--- src/rtl/snake_head_stepper_pkg.sv ---
// Shared snake-game direction encoding and helpers, reused by button capture,
// head stepping and body logic.
package snake_pkg;

  typedef logic [2:0] dir_t;

  localparam dir_t DIR_UP    = 3'd1;
  localparam dir_t DIR_RIGHT = 3'd2;
  localparam dir_t DIR_DOWN  = 3'd3;
  localparam dir_t DIR_LEFT  = 3'd4;
  localparam dir_t DIR_RESET = DIR_RIGHT;

  // Invalid codes map to 0, which never matches a legal request.
  function automatic dir_t opposite_dir(input dir_t d);
    case (d)
      DIR_UP:    return DIR_DOWN;
      DIR_DOWN:  return DIR_UP;
      DIR_RIGHT: return DIR_LEFT;
      DIR_LEFT:  return DIR_RIGHT;
      default:   return 3'd0;
    endcase
  endfunction

  function automatic logic dir_legal(input dir_t d);
    return (d >= DIR_UP) && (d <= DIR_LEFT);
  endfunction

endpackage

--- src/rtl/snake_head_stepper_if.sv ---
// Direction request in, head position and step strobes out.
interface snake_head_stepper_if #(
  parameter int X_BITS = 5,
  parameter int Y_BITS = 5
) ();
  logic [2:0]        dir_in;
  logic              enable;
  logic [X_BITS-1:0] head_x;
  logic [Y_BITS-1:0] head_y;
  logic [2:0]        cur_dir;
  logic              step_valid;
  logic              wrapped;

  modport master (
    output dir_in, enable,
    input  head_x, head_y, cur_dir, step_valid, wrapped
  );

  modport slave (
    input  dir_in, enable,
    output head_x, head_y, cur_dir, step_valid, wrapped
  );
endinterface

--- src/rtl/snake_head_stepper_step_timer.sv ---
// Game-tick divider: counts enabled cycles and strobes on the last one.
module step_timer #(
  parameter int TICK_DIV = 25_000_000
) (
  input  logic clk,
  input  logic resetn,
  input  logic enable,
  output logic tick
);
  localparam int CNT_W = (TICK_DIV > 2) ? $clog2(TICK_DIV) : 1;
  localparam logic [CNT_W-1:0] LAST = CNT_W'(TICK_DIV - 1);

  logic [CNT_W-1:0] cnt;

  // Strobe is combinational so the head updates on the same edge that clears cnt.
  assign tick = enable && (cnt == LAST);

  always_ff @(posedge clk or negedge resetn) begin
    if (!resetn) begin
      cnt <= '0;
    end else if (enable) begin
      cnt <= tick ? '0 : cnt + CNT_W'(1);
    end
  end
endmodule

--- src/rtl/snake_head_stepper.sv ---
// Advances the snake head one grid cell per game tick, filtering illegal and
// reversing direction requests and wrapping at the grid edges.
module snake_head_stepper
  import snake_pkg::*;
#(
  parameter int GRID_W   = 32,
  parameter int GRID_H   = 24,
  parameter int X_BITS   = 5,
  parameter int Y_BITS   = 5,
  parameter int TICK_DIV = 25_000_000,
  parameter int START_X  = 4,
  parameter int START_Y  = 12
) (
  input  logic                 clk,
  input  logic                 resetn,
  snake_head_stepper_if.slave  bus
);
  localparam logic [X_BITS-1:0] X_MAX = X_BITS'(GRID_W - 1);
  localparam logic [Y_BITS-1:0] Y_MAX = Y_BITS'(GRID_H - 1);

  logic              tick;
  dir_t              cur_dir, pending_dir, ref_dir;
  logic              dir_ok;
  logic [X_BITS-1:0] head_x, nx;
  logic [Y_BITS-1:0] head_y, ny;
  logic              nwrap;
  logic              step_valid, wrapped;

  step_timer #(.TICK_DIV(TICK_DIV)) u_step_timer (
    .clk    (clk),
    .resetn (resetn),
    .enable (bus.enable),
    .tick   (tick)
  );

  // On a step edge the reversal check is against the direction being committed.
  always_comb begin
    ref_dir = tick ? pending_dir : cur_dir;
    dir_ok  = dir_legal(bus.dir_in) && (bus.dir_in != opposite_dir(ref_dir));
  end

  always_comb begin
    nx    = head_x;
    ny    = head_y;
    nwrap = 1'b0;
    case (pending_dir)
      DIR_UP: begin
        if (head_y == '0) begin ny = Y_MAX; nwrap = 1'b1; end
        else ny = head_y - Y_BITS'(1);
      end
      DIR_DOWN: begin
        if (head_y == Y_MAX) begin ny = '0; nwrap = 1'b1; end
        else ny = head_y + Y_BITS'(1);
      end
      DIR_RIGHT: begin
        if (head_x == X_MAX) begin nx = '0; nwrap = 1'b1; end
        else nx = head_x + X_BITS'(1);
      end
      DIR_LEFT: begin
        if (head_x == '0) begin nx = X_MAX; nwrap = 1'b1; end
        else nx = head_x - X_BITS'(1);
      end
      default: ;
    endcase
  end

  always_ff @(posedge clk or negedge resetn) begin
    if (!resetn) begin
      head_x      <= X_BITS'(START_X);
      head_y      <= Y_BITS'(START_Y);
      cur_dir     <= DIR_RESET;
      pending_dir <= DIR_RESET;
      step_valid  <= 1'b0;
      wrapped     <= 1'b0;
    end else begin
      if (dir_ok) pending_dir <= bus.dir_in;
      step_valid <= tick;
      wrapped    <= tick && nwrap;
      if (tick) begin
        cur_dir <= pending_dir;
        head_x  <= nx;
        head_y  <= ny;
      end
    end
  end

  assign bus.head_x     = head_x;
  assign bus.head_y     = head_y;
  assign bus.cur_dir    = cur_dir;
  assign bus.step_valid = step_valid;
  assign bus.wrapped    = wrapped;
endmodule
--- src/flat_wrapper.sv ---
// flat-port wrapper written by rule: the top's interface ports become plain ports
module snake_head_stepper_flat import snake_pkg::*;
#(
  parameter int GRID_W   = 32,
  parameter int GRID_H   = 24,
  parameter int X_BITS   = 5,
  parameter int Y_BITS   = 5,
  parameter int TICK_DIV = 25_000_000,
  parameter int START_X  = 4,
  parameter int START_Y  = 12
)
  (clk, resetn, bus_dir_in, bus_enable, bus_head_x, bus_head_y, bus_cur_dir, bus_step_valid, bus_wrapped);
  snake_head_stepper_if #(.X_BITS(X_BITS), .Y_BITS(Y_BITS)) bus_i ();
  input  logic clk;
  input  logic resetn;
  input wire logic [$bits(bus_i.dir_in)-1:0] bus_dir_in;
  input wire logic [$bits(bus_i.enable)-1:0] bus_enable;
  output wire logic [$bits(bus_i.head_x)-1:0] bus_head_x;
  output wire logic [$bits(bus_i.head_y)-1:0] bus_head_y;
  output wire logic [$bits(bus_i.cur_dir)-1:0] bus_cur_dir;
  output wire logic [$bits(bus_i.step_valid)-1:0] bus_step_valid;
  output wire logic [$bits(bus_i.wrapped)-1:0] bus_wrapped;
  assign bus_i.dir_in = bus_dir_in;
  assign bus_i.enable = bus_enable;
  assign bus_head_x = bus_i.head_x;
  assign bus_head_y = bus_i.head_y;
  assign bus_cur_dir = bus_i.cur_dir;
  assign bus_step_valid = bus_i.step_valid;
  assign bus_wrapped = bus_i.wrapped;
  snake_head_stepper #(.GRID_W(GRID_W), .GRID_H(GRID_H), .X_BITS(X_BITS), .Y_BITS(Y_BITS), .TICK_DIV(TICK_DIV), .START_X(START_X), .START_Y(START_Y)) u_core (.clk(clk), .resetn(resetn), .bus(bus_i));
endmodule
--- config.mk ---
export PLATFORM = asap7
export DESIGN_NAME = snake_head_stepper_flat
export DESIGN_NICKNAME = d
export VERILOG_FILES = /design/src/rtl/snake_head_stepper_pkg.sv /design/src/rtl/snake_head_stepper_if.sv /design/src/rtl/snake_head_stepper_step_timer.sv /design/src/rtl/snake_head_stepper.sv /design/src/flat_wrapper.sv
export SDC_FILE = /design/constraint.sdc
export NUM_CORES = 1
export LEC_CHECK = 0
export ABC_CLOCK_PERIOD_IN_PS = 468
export BUFFER_PORTS_ARGS = -buffer_cell BUFx2_ASAP7_75t_R
export CAP_MARGIN = 10
export CORE_MARGIN = 1
export CORE_UTILIZATION = 40
export CORNER = BC
export CTS_BUF_LIST = BUFx2_ASAP7_75t_R BUFx4_ASAP7_75t_R BUFx8_ASAP7_75t_R
export DETAILED_ROUTE_END_ITERATION = 16
export HOLD_SLACK_MARGIN = 15.0
export PLACE_DENSITY = 0.67
export SLEW_MARGIN = 10
export SYNTH_ARGS = -nofsm -noshare
export SYNTH_HDL_FRONTEND = slang
export SYNTH_SLANG_ARGS = --single-unit
--- constraint.sdc ---
# times in ps, capacitances in fF
create_clock -name clk -period 468 [get_ports clk]
set_input_delay 70.2 -clock clk [delete_from_list [all_inputs] [get_ports clk]]
set_output_delay 70.2 -clock clk [all_outputs]
set_load 0.5 [all_outputs]
* Yosys cells after proc, flatten, opt, wreduce, memory -nomap -nowiden *
Cells that the tools add are included.

operators by class
  equality and inequality tests = 12
  multiplexer cells = 14
  reductions and logical operators = 10
  add/subtract/negate cells = 5
  order comparisons = 2

operators with widths
  operator                                                           number
  adder 25 x 1 -> 25 bit, second input constant                      1
  == test 25 bit, second input constant                              1
  two-way mux 25 bit                                                 1
  two-way mux 5 bit                                                  4
  case mux 5 bit (2 select lines)                                    2
  == test 3 x 2 -> 1 bit, second input constant                      4
  case mux 3 bit (4 select lines)                                    1
  adder 5 x 1 -> 5 bit, second input constant                        2
  == test 5 bit, second input constant                               2
  logical NOT 5 bit                                                  2
  subtractor 5 x 1 -> 5 bit, second input constant                   2
  == test 3 x 1 -> 1 bit, second input constant                      2
  == test 3 bit, second input constant                               2
  logical AND 1 bit                                                  4
  two-way mux 1 bit                                                  4
  case mux 1 bit (4 select lines)                                    1
  AND reduction 2 bit                                                2
  nonzero test 2 bit                                                 2
  greater-or-equal comparator 3 x 1 -> 1 bit, second input constant  1
  <= comparator 3 bit, second input constant                         1
  two-way mux 3 bit                                                  1
  != test 3 bit                                                      1

storage, ports and cells
  input port bits = 6
  register bits = 43
  logic and storage cells = 50
  output and inout port bits = 15

* Logic depth before layout (Yosys ltp) *
Gate-level depths: netlist (run 1).

  word-level depth = 7
  gate-level depth with buffers = 9

* Modules after synthesis *
From an unflattened synthesis (run 1), not the netlist that was laid out.

unflattened totals
  cell total of the unflattened synthesis = 259
  area, all modules = 38.185 um2

by module, submodules not included
  module              area each (um2)  cells an instance  times used
  step_timer          20.762           132                1
  snake_head_stepper  17.423           127                1

* Worst setup path after synthesis (run 1) *
Ideal clock, no wire load.

  path type = in2reg
  from = input bus_enable
  to = register u_core.u_step_timer.cnt[24]
  setup slack = 157.6 ps
  stages on the path = 9
  buffers on the path = 1
  required time = 453.1 ps
  arrival time = 295.6 ps
  cell sequence = INVx1 OR5x1 OR3x2 OR5x1 OR5x1 BUFx3 OR5x1 XNOR2x1 NOR2x2

between the ends
  word-level cells in the longest chain between the ends = 2

RTL lines
  item                    RTL line                             RTL
  start: declaration      flat_wrapper.sv:17                   input wire logic [$bits(bus_i.enable)-1:0] bus_enable;
  logical AND 1 bit       snake_head_stepper_step_timer.sv:16  assign tick = enable && (cnt == LAST);
  two-way mux 25 bit      snake_head_stepper_step_timer.sv:22  cnt <= tick ? '0 : cnt + CNT_W'(1);
  end signal: assignment  snake_head_stepper_step_timer.sv:22
  end: declaration        snake_head_stepper_step_timer.sv:13  logic [CNT_W-1:0] cnt;

Several ways; a longest one is shown, not always the timed one.
A chain may end at the register's enable or synchronous reset.

* Worst setup path after layout (run 1) *
  from = register u_core.u_step_timer.cnt[0]
  to = register u_core.u_step_timer.cnt[24]

between the ends
  word-level cells in the longest chain between the ends = 3

RTL lines
  item                                                                            RTL line
  parallel branches: the longest is 2 deep, another holds adder 25 x 1 -> 25 bit  --
  two-way mux 25 bit *                                                            snake_head_stepper_step_timer.sv:22

Every way passes the cells marked *.

==> flow_summary_export.csv, run 1 <==
group,metric,value,unit
run_status,status,"finished clean",
timing,rsz0062_at_grt,"false",
clock_tree,hold_buffers,0,
global_routing,grt_pass1_vias,2458,
routing,drc,0,
timing,finalHoldViolations,0,
timing,finClkSkew,4.01,ps
power,ir_drop,2.33,mV
place,place.gp.congestion,0.520,
timing,period_needed,320,ps
critical_path,worstPathArrival,347,ps
clock_tree,path_clk_slew,31,ps
global_routing,grt_use_m2,0.134,
global_routing,top_usage_layer,"M2",
floorplan,ios,21,
critical_path,worstPathRequired,495,ps
timing,holdWs,43.3,ps
critical_path,start_kind,"flop",
synthesis,async_reset_ff_frac,1.00,
global_routing,grt_use_m3,0.128,
global_routing,grt_max_degree,44,
timing,fmax,3.12,GHz
synthesis,ys.flop_type,"DFFASRHQNx1",
routing,drtIter0Drc,65,
final_layout,design_area,44.3,um^2
critical_path,crit_path_max_fanout,7,
run,cap_violations,0,
routing,vias_per_cell,6.42,
critical_path,rr_worst_depth,8,
synthesis,syn_area,39.1,um^2
final_layout,layout.nets,341,
final_layout,layoutNonFillerInstCount,408,
power,power_density,7780,mW/mm^2
synthesis,ys_seq_elements,43,
final_layout,syn_to_final_growth,13.3,%
global_routing,grt_pass1_wl,1110,um
global_routing,grt_use_m4,0.0191,
timing,setup_violations,0,
place,place_inst,400,
routing,wirelength,662,um
synthesis,yosysUniqueCellTypes,33,
routing,dr.pass1.iters,2,
clock_tree,ctsResizeCount,0,
hold_path,hold_path_depth,1,
timing,finalCritPeriodShare,0.685,
final_layout,drive_above_1_share,0.304,
critical_path,crit_type,"flop to flop",
synthesis,yosysWarnings,1,
clock_tree,numCtsBuffers,5,
clock_tree,clock_latency,41,ps
floorplan,die_area,141,um^2
clock_tree,cts_buffer_depth,2,
routing,dr_total_vias,2619,
timing,worstMarginPinSlew,148,ps
floorplan,dieWidth,11.9,um
clock_tree,cts_tree,"built",
synthesis,synth_area_per_cell,0.142,um^2
place,place_area,43.7,um^2
hold_path,holdCritPathClass,"flop to flop",
floorplan,start_util,0.409,
clock_tree,cts.sinks,43,
floorplan,coreArea,95.5,um^2
timing,slew_violations,0,
floorplan,num_rows,36,
clock_tree,cts_setup_buffers,0,
floorplan,die_h,11.9,um
final_layout,diodes,0,
global_routing,grt_remaining_overflow,0,
place,hpwl,502,um
routing,routedWlPerCell,1.62,um
clock_tree,htree_levels,2,
critical_path,worst_setup_path_end_kind,"flop",
routing,ant_nets,0,
timing,relSlewSlack,0.538,
place,io_buffers,20,
final_layout,final_util,0.464,
final_layout,layout_common_cells,"DFFASRHQNx1 (43), TIEHIx1 (43), INVx1 (34)",
power,leakagePower,0.0246,uW
timing,tns,0,ps
synthesis,ys_seq_area_frac,0.417,
global_routing,track_usage,0.0599,
synthesis,synth_cells,276,
clock_tree,clockRootBuffer,"BUFx2",
final_layout,fillers,487,
[metrics by stage]
stage	worst slack, ps	power [uW]
floorplan	158	272
global placement	131	281
detailed placement	130	282
CTS	147	347
global route	141	359
finish	148	345
[synth_stat cells, types with 10 or more instances]
cell | number | area [um^2]
AND2x2 | 14 | 1.22
AND3x1 | 13 | 1.14
AND4x1 | 10 | 1.02
DFFASRHQNx1 | 43 | 16.3
INVx1 | 34 | 1.49
NAND2x1 | 15 | 1.31
NOR2x1 | 16 | 1.40
OA21x2 | 13 | 1.33
OR2x2 | 10 | 0.875
OR3x1 | 14 | 1.22
XNOR2x2 | 18 | 2.89
[logic make-up (layout without fill, tap and decap cells)]
| group | count (synthesis) | count (layout) | synth area share |
|---|---|---|---|
| compound gates | 34 | 34 | 0.0954 |
| other cells | 1 | 43 | 0.00112 |
| flops | 43 | 43 | 0.417 |
| buf+inv | 44 | 62 | 0.0578 |
| simple gates | 125 | 125 | 0.309 |
| xor+xnor | 29 | 29 | 0.120 |
[final timing paths]
path / start / end / slack [ps]
setup / recovery: u_core.u_step_timer.cnt[0] / u_core.u_step_timer.cnt[24] / 148
hold / removal: u_core.bus.head_y[4] / u_core.bus.head_y[4] / 43
setup reg to reg: u_core.u_step_timer.cnt[0] / u_core.u_step_timer.cnt[24] / 148
hold reg to reg: u_core.bus.head_y[4] / u_core.bus.head_y[4] / 43
max in group asynchronous: resetn / u_core.bus.head_y[2] / 358
min in group asynchronous: resetn / u_core.bus.head_x[4] / 51
[power breakdown]
part	internal (uW)	total, uW	switching (uW)
clock	18.5	66.6	48.1
sequential	144	180	36.6
combinational	59.1	98.0	38.9
[cell type report]
| type | count | area (um^2) | area share |
|---|---|---|---|
| multi-input cells | 188 | 20.5 | 0.463 |
| flip-flops and latches | 43 | 16.3 | 0.368 |
| well taps | 72 | 2.10 | 0.0474 |
| tie cells | 43 | 1.88 | 0.0424 |
| inverters | 34 | 1.49 | 0.0335 |
| repair buffers | 20 | 1.46 | 0.0329 |
| clock buffers | 5 | 0.365 | 0.00822 |
| clock inverters | 3 | 0.233 | 0.00526 |
[sequential cells by signal, indices dropped and copies added, names as in the netlist]
signal	count
u_core.bus.step_valid	1
u_core.pending_dir	3
u_core.bus.wrapped	1
u_core.bus.head_y	5
u_core.bus.head_x	5
u_core.u_step_timer.cnt	25
u_core.bus.cur_dir	3
[metal layers]
layer	up-vias	wire (um)
M7	-	0
M6	0	0
M5	0	10
M4	14	59
M3	118	342
M2	1481	249
M1	1006	-
[critical path, cell delays in order, from the launching register on]
cell and delay (ps):
DFFASRHQNx1 56, OR2x2 24, OR5x1 41, OR3x2 32, OR5x1 33, OR5x1 51
OR5x1 40, XNOR2x1 20, NOR2x2 7
Note: power is estimated with default switching activity, not from simulation.
==> run 2, diff against run 1 <==
- ABC_CLOCK_PERIOD_IN_PS: 468 -> 265
- PLACE_DENSITY: 0.67 -> 0.69
- clock period: 468 -> 265 ps (I/O delays scaled with it)
==> run 2 against run 1 <==
The run now ends with setup timing unresolved. Cell count is 10% higher. First-iteration DRC count is 26% lower. Worst setup slack worse by 150 ps. Critical path type unchanged. Highest routed layer unchanged.
==> flow_summary_export.csv, run 2 (synthesized netlist as in run 1, its figures left out) <==
group,metric,value,unit
run_status,status,"finished with violations",
run_status,failed_checks,"setup timing",
critical_path,path_buf_inv,0,
timing,finalCritPeriodShare,1.00,
timing,slew_violations,0,
routing,vias_per_cell,6.18,
power,power,674,uW
place,hpwl,556,um
power,power_density,14000,mW/mm^2
routing,routedLengthm2,269,um
global_routing,grt_remaining_overflow,0,
final_layout,reg_top3,"u_core.u_step_timer.cnt x25, u_core.bus.head_x x5, u_core.bus.head_y x5",
hold_path,hp-start,"bus_dir_in[0]",
floorplan,coreArea,95.5,um^2
floorplan,die_area,141,um^2
final_layout,multi_input_area,20.5,um^2
run,cap_violations,0,
timing,rsz0062_at_grt,"true",
routing,wl_m4,54,um
floorplan,dieWidth,11.9,um
timing,finalHoldViolations,0,
routing,wirelength,699,um
critical_path,crit_path_max_fanout,6,
floorplan,num_rows,36,
critical_path,r2r_slack,-1,ps
critical_path,worstPathArrival,296,ps
timing,worstMarginPinSlew,88.2,ps
final_layout,layout.nets,383,
final_layout,syn_to_final_growth,22.7,%
final_layout,fillers,499,
global_routing,grt_pass1_wl,1180,um
routing,dr_total_vias,2773,
hold_path,holdCritPathClass,"input pin to flop",
place,place_inst,435,
clock_tree,clock_latency,40,ps
timing,setup_slack,-1.16,ps
place,place_ws,-12.9,ps
routing,ant_nets,0,
critical_path,worstPathRequired,294,ps
final_layout,largest-register,"u_core.u_step_timer.cnt",
clock_tree,cts_tree,"built",
timing,finClkSkew,3.47,ps
critical_path,path_cells,"OR2x2, OR5x1, OR3x2, OR5x1, OR5x1, OR5x1, XNOR2x1, NOR2x2",
critical_path,crit_type,"flop to flop",
critical_path,cpPeakStageDelay,46,ps
routing,wl_m3,362,um
clock_tree,numCtsBuffers,5,
power,leakagePower,0.0288,uW
final_layout,diodes,0,
place,io_buffers,20,
power,p_seq_frac,0.435,
global_routing,grt_pass1_vias,2639,
power,ir_drop,4.19,mV
critical_path,reg2reg_from,"u_core.u_step_timer.cnt[0]",
power,p_int,449,uW
final_layout,largest_reg_flops,25,
critical_path,worst_setup_path_end_kind,"flop",
critical_path,critPathLaunch,"u_core.u_step_timer.cnt[0]",
power,switchingPower,225,uW
final_layout,layoutNonFillerInstCount,449,
routing,dr.pass1.iters,4,
final_layout,drive_above_1_share,0.382,
timing,relSlewSlack,0.725,
timing,period_needed,266,ps
global_routing,grt_max_degree,25,
critical_path,critPathSlowestCell,"DFFASRHQNx1",
power,switching_share,0.333,
place,place.gp.congestion,0.548,
routing,routedWlPerCell,1.56,um
clock_tree,cts_buffer_depth,2,
timing,tns,-2.48,ps
routing,maxUsedRoutingLayer,"M5",
final_layout,regArea,16.3,um^2
critical_path,cpMostUsedCell,"OR5x1",
clock_tree,clockRootBuffer,"BUFx2",
global_routing,track_usage,0.0644,
floorplan,die_h,11.9,um
power,clkPwrFrac,0.179,
routing,drc,0,
critical_path,start_kind,"flop",
critical_path,critPathTopFamily,"simple AND/OR/NAND/NOR gates",
floorplan,ios,21,
clock_tree,path_clk_slew,28,ps
routing,drtIter0Drc,48,
clock_tree,cts.sinks,43,
floorplan,start_util,0.409,
clock_tree,htree_levels,2,
final_layout,layout_common_cells,"DFFASRHQNx1 (43), TIEHIx1 (43), BUFx3 (40)",
timing,setup_violations,3,
timing,fmax,3.76,GHz
power,comb_power_share,0.386,
## run 2: cell count changes in the layout (fill, tap and decap cells not counted)
cell,change
INVx2,+1
INVx4,-1
AO22x1,-1
BUFx2,+2
INVx3,-2
AO22x2,+1
BUFx8,+1
BUFx3,+40
## run 2: path summary, 6_finish.rpt
check,end,cells past startpoint
max in group asynchronous,u_core.u_step_timer.cnt[12],3
max reg2reg,u_core.u_step_timer.cnt[24],8
min reg2reg,u_core.bus.head_y[4],1
max,u_core.u_step_timer.cnt[24],8
min in group asynchronous,u_core.bus.cur_dir[2],2
min,u_core.pending_dir[0],3
## run 2: area by class of cell
type / count / share of cell area
multi-input cells: 188 / 0.428
flip-flops and latches: 43 / 0.340
clock buffers: 6 / 0.0112
repair buffers: 62 / 0.106
clock inverters: 1 / 0.00122
inverters: 34 / 0.0310
well taps: 72 / 0.0437
tie cells: 43 / 0.0392
## run 2: routing by layer
metal / GRT usage / vias up
M1: - / 1089
M7: 0 / -
M2: 0.144 / 1552
M5: 0.0141 / 0
M6: 0 / 0
M3: 0.137 / 116
M4: 0.0176 / 16
## run 2: tightest hold or removal path, stage by stage
cell and delay [ps]:
BUFx2 14, INVx1 10, AOI21x1 8
## run 2: through the flow
stage | hold slack [ps] | utilization | cell area (um^2)
3_3_place_gp | 42.6 | 0.490 | 46.8
2_1_floorplan | 14.0 | - | 41.0
5_1_grt | 15.5 | 0.502 | 48.0
6_report | 16.6 | 0.502 | 48.0
4_1_cts | 16.0 | 0.500 | 47.8
3_5_place_dp | 43.1 | 0.490 | 46.8
## run 2: power groups by stage
stage,Clock [uW],Sequential [uW],Combinational (uW)
6_report,121,293,260
5_1_grt,129,297,272
4_1_cts,123,293,259
3_5_place_dp,0,299,258
3_3_place_gp,0,299,254
2_1_floorplan,0,306,174
## run 2: repair_timing
item,4_1_cts,5_1_grt
endpoints found under the setup margin,5,8
pin swaps,3,9
cloned,0,0
setup buffers,3,2
resized for setup,0,1
hold buffers,2,0
endpoints found under the hold margin,19,0
==> run 3, diff against run 2 <==
- CELL_PAD_IN_SITES_DETAIL_PLACEMENT: unset -> 1
- CELL_PAD_IN_SITES_GLOBAL_PLACEMENT: unset -> 2
- CORE_UTILIZATION: 40 -> 38
- PLACE_DENSITY: 0.69 -> 0.87
==> run 3 against run 2 <==
The flow still finishes with violations (setup timing). Combinational power about the same. Sequential share of layout area hardly changed. Sequential cell count is the same. Global-route usage grew 0.13 points. Power down 0.92%. Critical path depth stayed put. Worst setup slack lost 1.2 ps. Clock skew increased by 1.4 ps. Final area about the same. First-iteration DRC count up 25%. Critical path type unchanged. Largest power group unchanged.
==> flow_summary_export.csv, run 3 (synthesized netlist as in run 1, its figures left out) <==
group,metric,value,unit
run_status,status,"finished with violations",
run_status,failed_checks,"setup timing",
place,place_area,46.8,um^2
routing,vias_per_cell,6.17,
timing,relSlewSlack,0.780,
critical_path,cpMostUsedCell,"OR5x1",
timing,setup_violations,2,
final_layout,syn_to_final_growth,22.7,%
timing,fmax,3.74,GHz
critical_path,crit_path_max_fanout,6,
clock_tree,cts.sinks,43,
final_layout,design_area,48.0,um^2
global_routing,grt_pass1_vias,2752,
global_routing,grt_remaining_overflow,0,
power,switching_share,0.343,
floorplan,die_area,148,um^2
timing,finalHoldViolations,0,
place,place_inst,436,
routing,routedWlPerCell,1.69,um
routing,wirelength,762,um
final_layout,fillers,698,
critical_path,critPathSlowestCell,"DFFASRHQNx1",
place,place.gp.congestion,0.510,
clock_tree,clockRootBuffer,"BUFx2",
routing,ant_nets,0,
power,power,668,uW
timing,slew_violations,0,
timing,setup_slack,-2.33,ps
clock_tree,htree_levels,2,
clock_tree,clock_latency,42,ps
clock_tree,path_clk_slew,31,ps
critical_path,worstPathArrival,297,ps
final_layout,regArea,16.3,um^2
final_layout,largest_reg_flops,25,
critical_path,worst_setup_path_end_kind,"flop",
routing,dr.pass1.iters,3,
final_layout,multi_input_area,20.5,um^2
timing,period_needed,267,ps
routing,drc,0,
timing,rsz0062_at_grt,"true",
place,io_buffers,20,
global_routing,grt_max_degree,25,
final_layout,layout.nets,383,
critical_path,path_buf_inv,0,
final_layout,layoutNonFillerInstCount,452,
critical_path,crit_type,"flop to flop",
global_routing,track_usage,0.0657,
global_routing,grt_pass1_wl,1270,um
run,cap_violations,0,
final_layout,diodes,0,
power,p_int,439,uW
floorplan,num_rows,37,
floorplan,start_util,0.388,
final_layout,largest-register,"u_core.u_step_timer.cnt",
power,p_seq_frac,0.438,
power,leakagePower,0.0284,uW
floorplan,dieWidth,12.1,um
critical_path,path_cells,"OR2x2, OR5x1, OR3x2, OR5x1, OR5x1, OR5x1, XNOR2x1, NOR2x2",
floorplan,ios,21,
timing,holdWs,25.4,ps
power,comb_power_share,0.388,
power,switchingPower,229,uW
final_layout,reg_top3,"u_core.u_step_timer.cnt x25, u_core.bus.head_x x5, u_core.bus.head_y x5",
hold_path,holdCritPathClass,"input pin to flop",
critical_path,worstPathRequired,295,ps
timing,worstMarginPinSlew,70.5,ps
routing,drtIter0Drc,60,
routing,dr_total_vias,2789,
critical_path,critPathTopFamily,"simple AND/OR/NAND/NOR gates",
final_layout,drive_above_1_share,0.381,
critical_path,cpPeakStageDelay,46,ps
final_layout,layout_common_cells,"DFFASRHQNx1 (43), TIEHIx1 (43), BUFx3 (37)",
clock_tree,numCtsBuffers,5,
power,power_density,13900,mW/mm^2
clock_tree,cts_tree,"built",
power,clkPwrFrac,0.174,
final_layout,final_util,0.476,
critical_path,start_kind,"flop",
timing,finClkSkew,4.85,ps
floorplan,coreArea,101,um^2
power,ir_drop,4.65,mV
clock_tree,cts_buffer_depth,2,
floorplan,die_h,12.1,um
timing,finalCritPeriodShare,1.01,
place,hpwl,604,um
run 3: power groups by stage:
| stage | clock network [uW] | registers [uW] | logic (uW) |
|---|---|---|---|
| finish | 116 | 293 | 259 |
| global route | 128 | 296 | 271 |
| CTS | 120 | 293 | 260 |
| detailed placement | 0 | 299 | 257 |
| global placement | 0 | 298 | 254 |
| floorplan | 0 | 306 | 174 |
run 3: area by class of cell:
cell class              instances  area share
multi-input cells             188       0.428
flip-flops and latches         43       0.340
clock buffers                   6     0.00912
inverters                      34      0.0310
repair buffers                 62       0.105
tie cells                      43      0.0392
clock inverters                 2     0.00304
well taps                      74      0.0450
run 3: path summary, 6_finish.rpt:
path | start | to | slack (ps) | cells past startpoint
worst min register to register | u_core.bus.head_y[4] | u_core.bus.head_y[4] | 46 | 1
worst max register to register | u_core.u_step_timer.cnt[0] | u_core.u_step_timer.cnt[24] | -2 | 8
min in group asynchronous | resetn | u_core.u_step_timer.cnt[24] | 26 | 3
worst min-delay path | bus_dir_in[1] | u_core.pending_dir[1] | 25 | 3
worst max-delay path | u_core.u_step_timer.cnt[0] | u_core.u_step_timer.cnt[24] | -2 | 8
max in group asynchronous | resetn | u_core.u_step_timer.cnt[18] | 173 | 4
run 3: stage by stage:
| stage | setup slack (ps) | TNS, ps |
|---|---|---|
| global placement | -12.1 | -31.1 |
| global route | -9.87 | -34.6 |
| CTS | -1.90 | -2.78 |
| detailed placement | -13.5 | -39.0 |
| floorplan | -23.9 | -95.4 |
| finish | -2.33 | -4.10 |
run 3: repair_timing:
item | in CTS | in global routing
gates cloned | 0 | 0
endpoints found under the hold margin | 20 | 0
resized for setup | 0 | 0
endpoints found under the setup margin | 6 | 9
pin swaps | 3 | 12
hold buffers | 5 | 0
setup buffers | 2 | 1
run 3: per-layer routing:
metal,vias up,wire length (um),GRT usage,share of wire
M1,1091,-,-,-
M2,1580,293,0.144,0.38
M3,98,408,0.142,0.54
M4,20,43,0.0148,0.056
M5,0,16,0.0175,0.021
M6,0,0,0,0
M7,-,0,0,0
run 3: worst min-delay path, stage by stage:
cell and delay [ps]:
BUFx2 10, BUFx2 16, AO21x1 16
